--- config.mk ---
export PLATFORM = ihp-sg13g2
export DESIGN_NAME = dma_scheduler
export DESIGN_NICKNAME = d
export VERILOG_FILES = /design/src/rtl/dma_scheduler_pkg.sv /design/src/rtl/dma_scheduler.sv
export SDC_FILE = /design/constraint.sdc
export NUM_CORES = 1
export LEC_CHECK = 0
export BUFFER_PORTS_ARGS = -buffer_cell sg13g2_buf_2
export CORE_MARGIN = 20
export CORE_UTILIZATION = 30
export CTS_CLUSTER_SIZE = 5
export DETAILED_ROUTE_END_ITERATION = 8
export SKIP_CTS_REPAIR_TIMING = 1
export SYNTH_ARGS = -nofsm -noshare
export SYNTH_HDL_FRONTEND = slang
export SYNTH_SLANG_ARGS = --single-unit
export TNS_END_PERCENT = 10
--- constraint.sdc ---
create_clock -name aclk -period 3.2 [get_ports aclk]
set_input_delay 0.32 -clock aclk [delete_from_list [all_inputs] [get_ports aclk]]
set_output_delay 0.32 -clock aclk [all_outputs]
set_load 0.02 [all_outputs]
--- src/rtl/dma_scheduler_pkg.sv ---
// Shared encodings for the S2MM scheduler: FSM states, DataMover command
// field layout and status bit positions.
package dma_scheduler_pkg;

  typedef enum logic [2:0] {
    ST_IDLE  = 3'd0,
    ST_CMD   = 3'd1,
    ST_DATA  = 3'd2,
    ST_STS   = 3'd3,
    ST_ERROR = 3'd4
  } state_t;

  localparam int CMD_W         = 72;
  localparam int CMD_BTT_LSB   = 0;
  localparam int CMD_BTT_W     = 23;
  localparam int CMD_TYPE_BIT  = 23;
  localparam int CMD_EOF_BIT   = 30;
  localparam int CMD_SADDR_LSB = 32;
  localparam int CMD_SADDR_W   = 32;
  localparam int CMD_TAG_LSB   = 64;
  localparam int CMD_TAG_W     = 4;

  localparam int STS_OKAY_BIT   = 7;
  localparam int STS_SLVERR_BIT = 6;
  localparam int STS_DECERR_BIT = 5;
  localparam int STS_INTERR_BIT = 4;
  localparam int STS_TAG_LSB    = 0;
  localparam int STS_TAG_W      = 4;

  // INCR transfer with EOF set; every unnamed field stays zero.
  function automatic logic [CMD_W-1:0] pack_cmd(
    input logic [CMD_SADDR_W-1:0] saddr,
    input logic [CMD_BTT_W-1:0]   btt,
    input logic [CMD_TAG_W-1:0]   tag
  );
    logic [CMD_W-1:0] w;
    w = '0;
    w[CMD_BTT_LSB +: CMD_BTT_W]     = btt;
    w[CMD_TYPE_BIT]                 = 1'b1;
    w[CMD_EOF_BIT]                  = 1'b1;
    w[CMD_SADDR_LSB +: CMD_SADDR_W] = saddr;
    w[CMD_TAG_LSB +: CMD_TAG_W]     = tag;
    return w;
  endfunction

endpackage

--- src/rtl/dma_scheduler.sv ---
// S2MM burst sequencer: one DataMover command, BURST_LEN pass-through beats,
// then a tagged status check per burst; status errors park the block in ERROR.
//
// state    | meaning
// ---------+-------------------------------------------------------------
// ST_IDLE  | waiting for enable; latches the buffer address on exit
// ST_CMD   | command word presented until the DataMover takes it
// ST_DATA  | stream passes straight through, beats counted
// ST_STS   | waiting for the DataMover status of this burst
// ST_ERROR | bad status seen; everything quiet until clear_error
module dma_scheduler
  import dma_scheduler_pkg::*;
#(
  parameter int MM_ADDR_WIDTH = 32,
  parameter int DATA_WIDTH    = 32,
  parameter int BURST_LEN     = 16
) (
  input  logic                     aclk,
  input  logic                     aresetn,
  input  logic                     enable,
  input  logic                     clear_error,
  input  logic [DATA_WIDTH-1:0]    S_AXIS_tdata,
  input  logic                     S_AXIS_tvalid,
  output logic                     S_AXIS_tready,
  output logic [DATA_WIDTH-1:0]    M_AXIS_S2MM_tdata,
  output logic                     M_AXIS_S2MM_tvalid,
  input  logic                     M_AXIS_S2MM_tready,
  output logic                     M_AXIS_S2MM_tlast,
  output logic [CMD_W-1:0]         M_AXIS_CMD_tdata,
  output logic                     M_AXIS_CMD_tvalid,
  input  logic                     M_AXIS_CMD_tready,
  input  logic [7:0]               S_AXIS_STS_tdata,
  input  logic                     S_AXIS_STS_tvalid,
  output logic                     S_AXIS_STS_tready,
  input  logic [MM_ADDR_WIDTH-1:0] SM_write_buffer,
  output logic                     SM_writing,
  output logic                     SM_burst_done,
  output logic                     error,
  output logic [31:0]              stall_count
);

  localparam int BEAT_W = (BURST_LEN > 1) ? $clog2(BURST_LEN) : 1;
  localparam logic [BEAT_W-1:0]    LAST_BEAT = BEAT_W'(BURST_LEN - 1);
  localparam logic [CMD_BTT_W-1:0] BTT       = CMD_BTT_W'(BURST_LEN * DATA_WIDTH / 8);

  state_t                   state_q, state_d;
  logic [MM_ADDR_WIDTH-1:0] addr_q;
  logic [CMD_TAG_W-1:0]     tag_q;
  logic [BEAT_W-1:0]        beat_cnt;
  logic                     error_q;
  logic [31:0]              stall_q;
  logic                     sts_ok;

  // Command word depends only on flops, so it is stable for the whole CMD state.
  assign M_AXIS_CMD_tdata  = pack_cmd(CMD_SADDR_W'(addr_q), BTT, tag_q);
  assign M_AXIS_S2MM_tdata = S_AXIS_tdata;
  assign error             = error_q;
  assign stall_count       = stall_q;

  assign sts_ok = S_AXIS_STS_tdata[STS_OKAY_BIT]
                & ~S_AXIS_STS_tdata[STS_SLVERR_BIT]
                & ~S_AXIS_STS_tdata[STS_DECERR_BIT]
                & ~S_AXIS_STS_tdata[STS_INTERR_BIT]
                & (S_AXIS_STS_tdata[STS_TAG_LSB +: STS_TAG_W] == tag_q);

  always_comb begin
    state_d            = state_q;
    M_AXIS_CMD_tvalid  = 1'b0;
    M_AXIS_S2MM_tvalid = 1'b0;
    M_AXIS_S2MM_tlast  = 1'b0;
    S_AXIS_tready      = 1'b0;
    S_AXIS_STS_tready  = 1'b0;
    SM_writing         = 1'b0;
    SM_burst_done      = 1'b0;
    case (state_q)
      ST_IDLE: begin
        if (enable) state_d = ST_CMD;
      end
      ST_CMD: begin
        M_AXIS_CMD_tvalid = 1'b1;
        if (M_AXIS_CMD_tready) state_d = ST_DATA;
      end
      ST_DATA: begin
        M_AXIS_S2MM_tvalid = S_AXIS_tvalid;
        S_AXIS_tready      = M_AXIS_S2MM_tready;
        M_AXIS_S2MM_tlast  = (beat_cnt == LAST_BEAT);
        SM_writing         = S_AXIS_tvalid & M_AXIS_S2MM_tready;
        if (SM_writing && M_AXIS_S2MM_tlast) state_d = ST_STS;
      end
      ST_STS: begin
        S_AXIS_STS_tready = 1'b1;
        if (S_AXIS_STS_tvalid) begin
          if (sts_ok) begin
            SM_burst_done = 1'b1;
            state_d       = ST_IDLE;
          end else begin
            state_d = ST_ERROR;
          end
        end
      end
      ST_ERROR: begin
        if (clear_error) state_d = ST_IDLE;
      end
      default: state_d = ST_IDLE;
    endcase
  end

  always_ff @(posedge aclk or negedge aresetn) begin
    if (!aresetn) begin
      state_q  <= ST_IDLE;
      addr_q   <= '0;
      tag_q    <= '0;
      beat_cnt <= '0;
      error_q  <= 1'b0;
      stall_q  <= '0;
    end else begin
      state_q <= state_d;

      if (state_q == ST_IDLE && enable) addr_q <= SM_write_buffer;

      if (state_q == ST_CMD && M_AXIS_CMD_tready) beat_cnt <= '0;
      else if (SM_writing)                        beat_cnt <= beat_cnt + BEAT_W'(1);

      if (SM_burst_done) tag_q <= tag_q + CMD_TAG_W'(1);

      if (state_q == ST_STS && S_AXIS_STS_tvalid && !sts_ok) error_q <= 1'b1;
      else if (state_q == ST_ERROR && clear_error)           error_q <= 1'b0;

      if (S_AXIS_tvalid && !S_AXIS_tready && stall_q != '1) stall_q <= stall_q + 32'd1;
    end
  end

endmodule

# After elaboration in Yosys (flattened, before gate mapping)
# Cells that the tools add are included.
[word_totals] regBits=76 in_bits=80 out_inout_bits=144
[op_classes] n_addsub=3 n_eq_ne=12 muxes=20 bitwise_logic=8 n_reduce_logical=14
[ops] op="$add A32 B1 Y32 const B" count=1
[ops] op="$ne A32 B32 Y1 const B" count=1
[ops] op="$mux W3" count=6
[ops] op="$pmux W3 S5" count=1
[ops] op="$mux W1" count=11
[ops] op="$ne A2 B2 Y1 const B" count=5
[ops] op="$add A4 B1 Y4 const B" count=2
[ops] op="$logic_and A1 B1 Y1" count=8
[ops] op="$mux W4" count=2
[ops] op="$eq A3 B2 Y1 const B" count=2
[ops] op="$and A1 B1 Y1" count=5
[ops] op="$reduce_and A5 Y1" count=1
[ops] op="$eq A4 B4 Y1" count=1
[ops] op="$eq A4 B4 Y1 const B" count=1
[ops] op="$reduce_bool A2 Y1" count=2
[ops] op="$eq A3 B1 Y1 const B" count=1
[ops] op="$eq A3 B3 Y1 const B" count=1
[ops] op="$logic_not A3 Y1" count=1
[ops] op="$not A1 Y1" count=3
[ops] op="$logic_not A1 Y1" count=2

# Depth between registers and ports, before layout
# Gate-level depths: netlist of the first run.
[logic_depth] ltp_word=8 mapped_depth=7 ltp_nobuf=5

# Worst setup path before layout of the first run
# No wires, ideal clock.
[synth_path] path_kind="flip-flop to flip-flop" start="reg stall_q[7] (netlist: stall_count[7])" end="reg stall_q[3] (netlist: stall_count[3])" t_arrival_ns=1.233 required_ns=3.074 slack_ns=1.841 stages_incl_launch_ff=7 path_buffers=1 path_cell_list="dfrbpq_1 and4_2 nand4_1 or4_1 buf_2 and4_1 xor2_1"
[synth_between] elab_chain_cells=2
[synth_lines] element="start, declared" line="dma_scheduler.sv:51" text="logic [31:0] stall_q;"
[synth_lines] element="start signal, assigned" line="dma_scheduler.sv:129" text="if (S_AXIS_tvalid && !S_AXIS_tready && stall_q != '1) stall_q <= stall_q + 32'd1;"
[synth_lines] element="$ne A32 B32 Y1" line="dma_scheduler.sv:129"
[synth_lines] element="$logic_and A1 B1 Y1" line="dma_scheduler.sv:129"
# Every way passes these cells.
# A chain may end at the register's enable or synchronous reset.

# Worst setup path in the final report of the first run
[layout_path] start="reg state_q[0]" end="out SM_burst_done"
[layout_between] elab_chain_cells=2
[layout_lines] element="start, declared" line="dma_scheduler.sv:46" text="state_t state_q, state_d;"
[layout_lines] element="start signal, assigned" line="dma_scheduler.sv:117" text="state_q <= state_d;"
[layout_lines] element="$eq A3 B2 Y1" line="dma_scheduler.sv:75" text="case (state_q)"
[layout_lines] element="$mux W1" line="dma_scheduler.sv:75"
[layout_lines] element="end, declared" line="dma_scheduler.sv:37" text="output logic SM_burst_done,"
# Every way passes these cells.

==> results of run 1 <==
-- state kept, by name, indices dropped and copies added (netlist names) --
name,count
error,1
stall_count,32
addr_q,32
state_q,3
beat_cnt,4
tag_q,4
-- kinds of logic (layout without fill, tap and decap cells) --
family	after synthesis	after routing	share of synthesized area (%)
and+or+nand+nor	102	102	14.9
buffers and inverters	88	173	9.30
DFF	76	76	55.7
xor gates and xnor gates	37	37	8.03
muxes	37	37	10.0
AOI/OAI and AO/OA	13	13	1.87
other	2	36	0.217
-- report_power, final --
part / switching (mW) / internal (mW)
clock: 0.313 / 0.750
combinational: 0.410 / 0.363
sequential: 0.113 / 1.67
-- worst max-delay path by stage --
stage,depth (start not counted),slack [ns],end
after floorplan,6,1.84,stall_count[3]
after global placement,6,1.72,stall_count[27]
after detailed placement,6,1.66,stall_count[25]
after CTS,4,1.65,SM_burst_done
after global routing,5,1.51,stall_count[24]
final,4,1.67,SM_burst_done
-- per-layer routing --
metal,track usage (%),up-vias,part of all wire [%]
Metal1,-,1402,-
Metal2,12.5,1214,52
Metal4,0.198,0,1.0
Metal3,9.06,29,47
Metal5,0,-,0
-- final cells by class --
| type | instances | area share, % |
|---|---|---|
| Clock buffer | 17 | 8.93 |
| Clock inverter | 4 | 0.259 |
| Multi-Input combinational cell | 189 | 27.8 |
| Tie cell | 36 | 3.11 |
| Inverter | 10 | 0.649 |
| Timing Repair Buffer | 142 | 14.9 |
| Sequential cell | 76 | 44.4 |
-- cell usage in the layout (no fill, tap or decap), types with 2 or more instances in the layout --
| master | n |
|---|---|
| buf_2 | 123 |
| dfrbpq_1 | 76 |
| mux2_1 | 37 |
| tielo | 33 |
| xnor2_1 | 28 |
| nand3_1 | 21 |
| buf_1 | 19 |
| nand4_1 | 16 |
| buf_16 | 16 |
| nand2_1 | 15 |
| inv_1 | 14 |
| and2_1 | 13 |
| xor2_1 | 9 |
| nor2_1 | 7 |
| a21oi_1 | 6 |
| nor3_1 | 5 |
| and4_1 | 5 |
| o21ai_1 | 5 |
| nor2b_1 | 3 |
| or2_1 | 3 |
| tiehi | 3 |
| and3_1 | 2 |
| nor4_1 | 2 |
| nand2b_1 | 2 |
-- worst register-to-register path: stages (launching register included) --
cell	delay [ns]
dfrbpq_1	0.23
and4_1	0.23
nand4_1	0.30
or4_1	0.27
buf_1	0.16
nand4_1	0.09
xnor2_1	0.10
-- through the flow --
step	setup slack [ns]	power (mW)	utilization, %	instances	hold slack (ns)
floorplan	1.84	2.27	-	389	0.264
global placement	1.72	2.56	35.7	453	0.279
detailed placement	1.66	2.58	35.7	453	0.277
CTS	1.65	3.66	39.3	474	0.169
global route	1.51	3.77	39.3	474	0.179
finish	1.67	3.62	39.3	474	0.189
==> qor.txt, run 1 <==
DRT Pass-1 Iters: 4
Distinct cells, synth: 33
area delta synth->final: 25.5%
RR Endpoint: stall_count[8]
post-synth top area share: 55.7%
Slew @ Worst Pin: 0.469 ns
MaxCap Viol Count: 0
Largest delay share family, worst path: simple AND/OR/NAND/NOR gates
crit-path cells: nor2b_1 -> and3_1 -> and4_1 -> buf_2
post-placement cell area: 7620 sq um
post-synthesis sequential area ratio: 55.7%
CTS clk-pin slew, worst paths: 0.03 ns
final hold vios: 0
CTS H-Tree Depth: 4
Tapcells: 0
all-layer global routing usage: 5.35%
CP Class: reg2out
global route overflow: 0
Metal3 Wirelength: 6690 um
Layout Nets: 552
clk sinks: 76
Die H: 189 um
Filler Cell Count: 1313
vias post-DR: 2645
die area: 35800 sq um
reg2reg setup slack: 1.67 ns
Final Cell Area: 8390 sq um
status: complete, but fails checks
clk buf depth: 2
hpwl dp: 11600 um
vias per cell: 5.58
WL Metal2: 7380 um
Warnings, synthesis: 1
Routed Antenna Nets: 0
crit-path max FO: 6
Pwr per Cell Area: 431 nW/um^2
max incr delay on CP: 0.22 ns
CTS tree: built
WL/cell: 30.0 um
Final Cycle Share: 47.7%
TNS Setup: 0 ns
largest net degree at the start of global routing: 17
area of the multi-input gates: 2330 sq um
final wirelength: 14200 um
hold path start: clear_error
Setup violations, final: 0
share of cells above drive strength 1: 30.6%
Core ar.: 21400 sq um
CP required: 2.88 ns
sequential cell area: 3720 sq um
max-fanout violation count: 1
Final Max Tran Viols: 0
failing checks: fanout limit
Max-Slew Margin vs Limit: 81.3%
clock latency on the worst-skew pair: 0.29 ns
Commonest cells post-synth: 77 x buf_1, 76 x dfrbpq_1, 37 x mux2_1
Buf/Inv on CP: 1
gp weighted congestion: 0.567
flops & latches, synth: 76
Mapped Cells: 355
Slowest-stage cell, CP: dfrbpq_1
HP Class: in2reg
Post-Syn Area: 6690 sq um
Post-synth top flop: dfrbpq_1
PortBufs: 123
Syn Area/Cell: 18.8 sq um
CP Launch Type: flip-flop
I/O Pins: 224
Tmin final: 1.53 ns
clock skew: 0.00467 ns
Leakage: 867 nW
Initial Util: 31.3%
vias in the first global route: 2929
Die Wd: 189 um
number of antenna violations at the first check in global routing: 0
largest area contributor in the netlist: dfrbpq_1
# rows: 38
max frequency: 0.655 GHz
Reg-to-Reg Start: stall_count[23]
Initial DRC Count: 109
RSZ-0062 raised after global routing: no
Setup crit end kind: primary output
Hold Path Cell Cnt: 2
Hold Path End: state_q[2]
Num CTS Buffers: 17
peak supply drop: 2.86 mV
cell with the most instances after synthesis: buf_1
Root Driver: buf_8
diode count: 0
synth top area cells: dfrbpq_1 56%, mux2_1 10%, buf_1 8.4%
first-pass GRT wire length: 21300 um
routed wire length on Metal4: 147 um
DRC: 0
Worst EP arrival: 1.21 ns
Critical Path Start: state_q[0]
worst r2r path cells: 6
Note: power is estimated with default switching activity, not from simulation.
==> run 2: changes to the inputs <==
Clock period 3.2 ns to 1.3 ns, I/O delays scaled along.
==> qor.txt, run 2 (synthesis results as in run 1) <==
Leakage: 836 nW (-3.6%)
WL/cell: 27.8 um (-7.4%)
final wirelength: 14900 um (+5.1%)
Hold Path Cell Cnt: 2 (unchanged)
max-fanout violation count: 1 (unchanged)
hpwl dp: 11900 um (+3.1%)
gp weighted congestion: 0.580 (+2.2%)
first-pass GRT wire length: 22200 um (+4.2%)
Num CTS Buffers: 17 (unchanged)
Tmin final: 1.29 ns
commonest non-fill, non-tap cell in the layout: buf_2
hold slack: 0.00386 ns (-0.185 ns)
Layout Nets: 605 (+9.6%)
Die Wd: 189 um (unchanged)
Setup crit end kind: flip-flop
Final Cycle Share: 99.6%
Core ar.: 21400 sq um (unchanged)
worst r2r path cells: 7 (+1)
status: complete, but fails checks
# rows: 38 (unchanged)
Root Driver: buf_8
Die H: 189 um (unchanged)
DRT Pass-1 Iters: 4 (unchanged)
Final Cell Area: 9080 sq um (+8.2%)
clk sinks: 76 (unchanged)
number of antenna violations at the first check in global routing: 0 (unchanged)
clk buf depth: 2 (unchanged)
CP required: 1.47 ns (-1.41 ns)
clock latency on the worst-skew pair: 0.30 ns (about the same)
TNS Setup: 0 ns (unchanged)
vias in the first global route: 3098 (+5.8%)
share of cells above drive strength 1: 32.7% (+2.1 points)
Slew @ Worst Pin: 0.246 ns (-0.223 ns)
peak supply drop: 13.2 mV (+360%)
DRC: 0 (unchanged)
Pwr per Cell Area: 1010 nW/um^2 (+130%)
Inst Count DP: 484 (+6.8%)
max frequency: 0.772 GHz
Routed Antenna Nets: 0 (unchanged)
crit-path max FO: 8 (+2)
area of the multi-input gates: 2370 sq um (+1.6%)
Max-Slew Margin vs Limit: 90.2% (+8.9 points)
CP Class: reg2reg
area delta synth->final: 35.7%
Setup violations, final: 0 (unchanged)
Tapcells: 0 (unchanged)
clock skew: 0.0161 ns (+0.0114 ns)
RSZ-0062 raised after global routing: yes
Filler Cell Count: 1284 (-2.2%)
Initial Util: 31.3% (unchanged)
Initial DRC Count: 135 (+24%)
diode count: 0 (unchanged)
vias post-DR: 2868 (+8.4%)
CTS tree: built
Worst EP arrival: 1.46 ns (+0.25 ns)
die area: 35800 sq um (unchanged)
global route overflow: 0 (unchanged)
failing checks: fanout limit
CP Launch Type: flip-flop
MaxCap Viol Count: 0 (unchanged)
CTS clk-pin slew, worst paths: 0.03 ns (about the same)
HP Class: in2reg
I/O Pins: 224 (unchanged)
most frequent cells in the layout: 135 x buf_2, 67 x dfrbpq_1, 54 x buf_1
PortBufs: 123 (unchanged)
sequential cell area: 3740 sq um (+0.44%)
largest net degree at the start of global routing: 17 (unchanged)
final hold vios: 0 (unchanged)
Final Max Tran Viols: 0 (unchanged)
all-layer global routing usage: 5.51% (+0.17 points)
vias per cell: 5.33 (-4.5%)
CTS H-Tree Depth: 4 (unchanged)
fin cells: 538 (+14%)
post-placement cell area: 7900 sq um (+3.6%)
run 2: layout make-up:
type / instances / share of cell area [%]
Sequential cell: 76 / 41.2
Multi-Input combinational cell: 189 / 26.1
Timing Repair Buffer: 195 / 19.9
Clock buffer: 28 / 9.13
Tie cell: 36 / 2.88
Inverter: 10 / 0.599
Clock inverter: 4 / 0.240
run 2: path summary, 6_finish.rpt:
check / from / to / slack, ns
max: stall_count[7] / stall_count[6] / 0.005
min reg2reg: stall_count[8] / stall_count[8] / 0.28
min in group asynchronous: aresetn / stall_count[20] / 0.05
min: clear_error / state_q[2] / 0.004
max reg2reg: stall_count[7] / stall_count[6] / 0.005
max in group asynchronous: aresetn / stall_count[30] / 0.75
run 2: power breakdown:
group	switching (mW)	internal, mW	total, mW
Combinational	1.05	0.954	2.00
Clock	0.800	1.94	2.74
Sequential	0.272	4.11	4.38
run 2: per-stage QoR:
step	power, mW	utilization [%]	setup WS [ns]
6_report	9.13	42.5	0.00547
2_1_floorplan	5.60	-	-0.0125
3_3_place_gp	6.36	37.0	0.0383
3_5_place_dp	6.39	37.0	-0.00261
5_1_grt	9.51	42.5	-0.117
4_1_cts	9.18	40.9	-0.0738
run 2: metal layers:
| layer | wire, um | up-vias | part of all wire (%) | global-route usage (%) |
|---|---|---|---|---|
| Metal3 | 7390 | 39 | 49 | 9.72 |
| Metal1 | - | 1517 | - | - |
| Metal5 | 0 | - | 0 | 0 |
| Metal2 | 7370 | 1312 | 49 | 12.5 |
| Metal4 | 180 | 0 | 1.2 | 0.136 |
run 2: critical path, cell delays in order, from the launching register on:
cell	delay, ns
dfrbpq_2	0.20
and4_2	0.19
nand4_1	0.14
buf_1	0.10
or4_1	0.28
buf_2	0.13
nand3_1	0.05
xnor2_1	0.08
==> run 3: changes to the inputs <==
Settings changed: CORE_MARGIN 20 to 25.
==> qor.txt, run 3 (synthesis results as in run 1) <==
HP Class: in2reg
Tapcells: 0 (unchanged)
vias per cell: 5.30 (-0.66%)
CTS tree: built
DRT Pass-1 Iters: 4 (unchanged)
clk sinks: 76 (unchanged)
crit-path cells: and2_2 -> nand4_1 -> buf_2 -> nor4_2 -> buf_2 -> nand4_1 -> xnor2_1
CP Launch Type: flip-flop
Core ar.: 21900 sq um (+2.6%)
DRC: 0 (unchanged)
Setup crit end kind: flip-flop
all-layer global routing usage: 5.30% (-0.22 points)
PortBufs: 123 (unchanged)
RSZ-0062 raised after global routing: yes
Initial DRC Count: 105 (-22%)
Leakage: 866 nW (+3.6%)
Pwr per Cell Area: 1010 nW/um^2 (+0.88%)
largest net degree at the start of global routing: 17 (unchanged)
clk buf depth: 2 (unchanged)
Largest delay share family, worst path: simple AND/OR/NAND/NOR gates
Slew @ Worst Pin: 0.286 ns (+0.0401 ns)
MaxCap Viol Count: 0 (unchanged)
Num CTS Buffers: 17 (unchanged)
CP Class: reg2reg
Filler Cell Count: 1341 (+4.4%)
first-pass GRT wire length: 22900 um (+2.9%)
number of antenna violations at the first check in global routing: 0 (unchanged)
CTS clk-pin slew, worst paths: 0.03 ns (about the same)
max frequency: 0.775 GHz (+0.31%)
vias in the first global route: 3117 (+0.61%)
Slowest-stage cell, CP: dfrbpq_2
WL/cell: 29.7 um (+6.8%)
Worst EP arrival: 1.46 ns (about the same)
hpwl dp: 12900 um (+8.0%)
Final Max Tran Viols: 0 (unchanged)
Root Driver: buf_8
# rows: 39 (+2.6%)
clock latency on the worst-skew pair: 0.30 ns (about the same)
Max-Slew Margin vs Limit: 88.6% (-1.6 points)
global route overflow: 0 (unchanged)
I/O Pins: 224 (unchanged)
max-fanout violation count: 1 (unchanged)
Setup violations, final: 0 (unchanged)
Die H: 199 um (+5.3%)
Layout Nets: 608 (+0.50%)
gp weighted congestion: 0.574 (-1.1%)
die area: 39700 sq um (+11%)
status: complete, but fails checks
Tmin final: 1.29 ns (-0.00406 ns)
vias post-DR: 2865 (-0.10%)
CTS H-Tree Depth: 4 (unchanged)
clock skew: 0.00566 ns (-0.0104 ns)
share of cells above drive strength 1: 32.3% (-0.37 points)
failing checks: fanout limit
Die Wd: 199 um (+5.3%)
Routed Antenna Nets: 0 (unchanged)
utilization after layout: 41.4% (-1.1 points)
Buf/Inv on CP: 2 (unchanged)
TNS Setup: 0 ns (unchanged)
area delta synth->final: 35.7% (about the same)
peak supply drop: 12.9 mV (-2.3%)
CP required: 1.47 ns (about the same)
max incr delay on CP: 0.19 ns (-0.09 ns)
Final Cycle Share: 99.3% (-0.31 points)
commonest non-fill, non-tap cell in the layout: buf_2
Initial Util: 30.5% (-0.80 points)
crit-path max FO: 6 (-2)
final hold vios: 0 (unchanged)
most frequent cells in the layout: 131 x buf_2, 65 x dfrbpq_1, 64 x buf_1
final wirelength: 16100 um (+7.4%)
diode count: 0 (unchanged)
[run 3: cell count changes in the layout (fill, tap and decap cells not counted), sizes merged]
cell | before | now
dlygate4sd3 | 14 | 8
buf | 209 | 218
[run 3: final cells by class]
type                       instances  area [sq um]  area share (%)
timing repair buffer             198          1820            20.0
clock inverter                     4          21.8           0.240
sequential                        76          3740            41.2
inverter                          10          54.4           0.600
tie                               36           261            2.88
clock buffer                      28           829            9.13
multi-input combinational        189          2350            25.9
[run 3: final timing paths]
check                      slack [ns]              end  cells after the start      startpoint
max reg2reg                      0.01  stall_count[24]                      7  stall_count[1]
max in group asynchronous        0.78       addr_q[15]                      3         aresetn
max                              0.01  stall_count[24]                      7  stall_count[1]
min in group asynchronous        0.10   stall_count[5]                      1         aresetn
min reg2reg                      0.29   stall_count[7]                      1  stall_count[7]
min                             0.009       state_q[2]                      2     clear_error
[run 3: worst reg2reg max path, stage by stage, from the launching register on]
cell	delay, ns
dfrbpq_2	0.19
and2_2	0.11
nand4_1	0.13
buf_2	0.15
nor4_2	0.18
buf_2	0.14
nand4_1	0.13
xnor2_1	0.13
[run 3: metrics by stage]
stage	worst slack (ns)	hold WS [ns]	power, mW	std cells	instance area, sq um
final	0.00953	0.00859	9.21	541	9080
after global routing	-0.0867	0.00148	9.60	541	9080
after CTS	-0.0787	-0.0139	9.23	514	8750
after detailed placement	-0.0609	0.260	6.42	482	7900
after global placement	-0.0227	0.260	6.37	482	7900
after floorplan	-0.0125	0.201	5.60	389	6950
[run 3: report_power, final]
| group | switching [mW] | internal [mW] |
|---|---|---|
| combinational | 1.07 | 0.981 |
| sequential | 0.278 | 4.11 |
| clock | 0.823 | 1.94 |
| total | 2.17 | 7.04 |
[run 3: layer usage]
layer | global-route usage (%) | vias up | wire length (um)
Metal1 | - | 1528 | -
Metal2 | 12.3 | 1296 | 8360
Metal3 | 9.04 | 41 | 7470
Metal4 | 0.180 | 0 | 215
Metal5 | 0 | - | 0
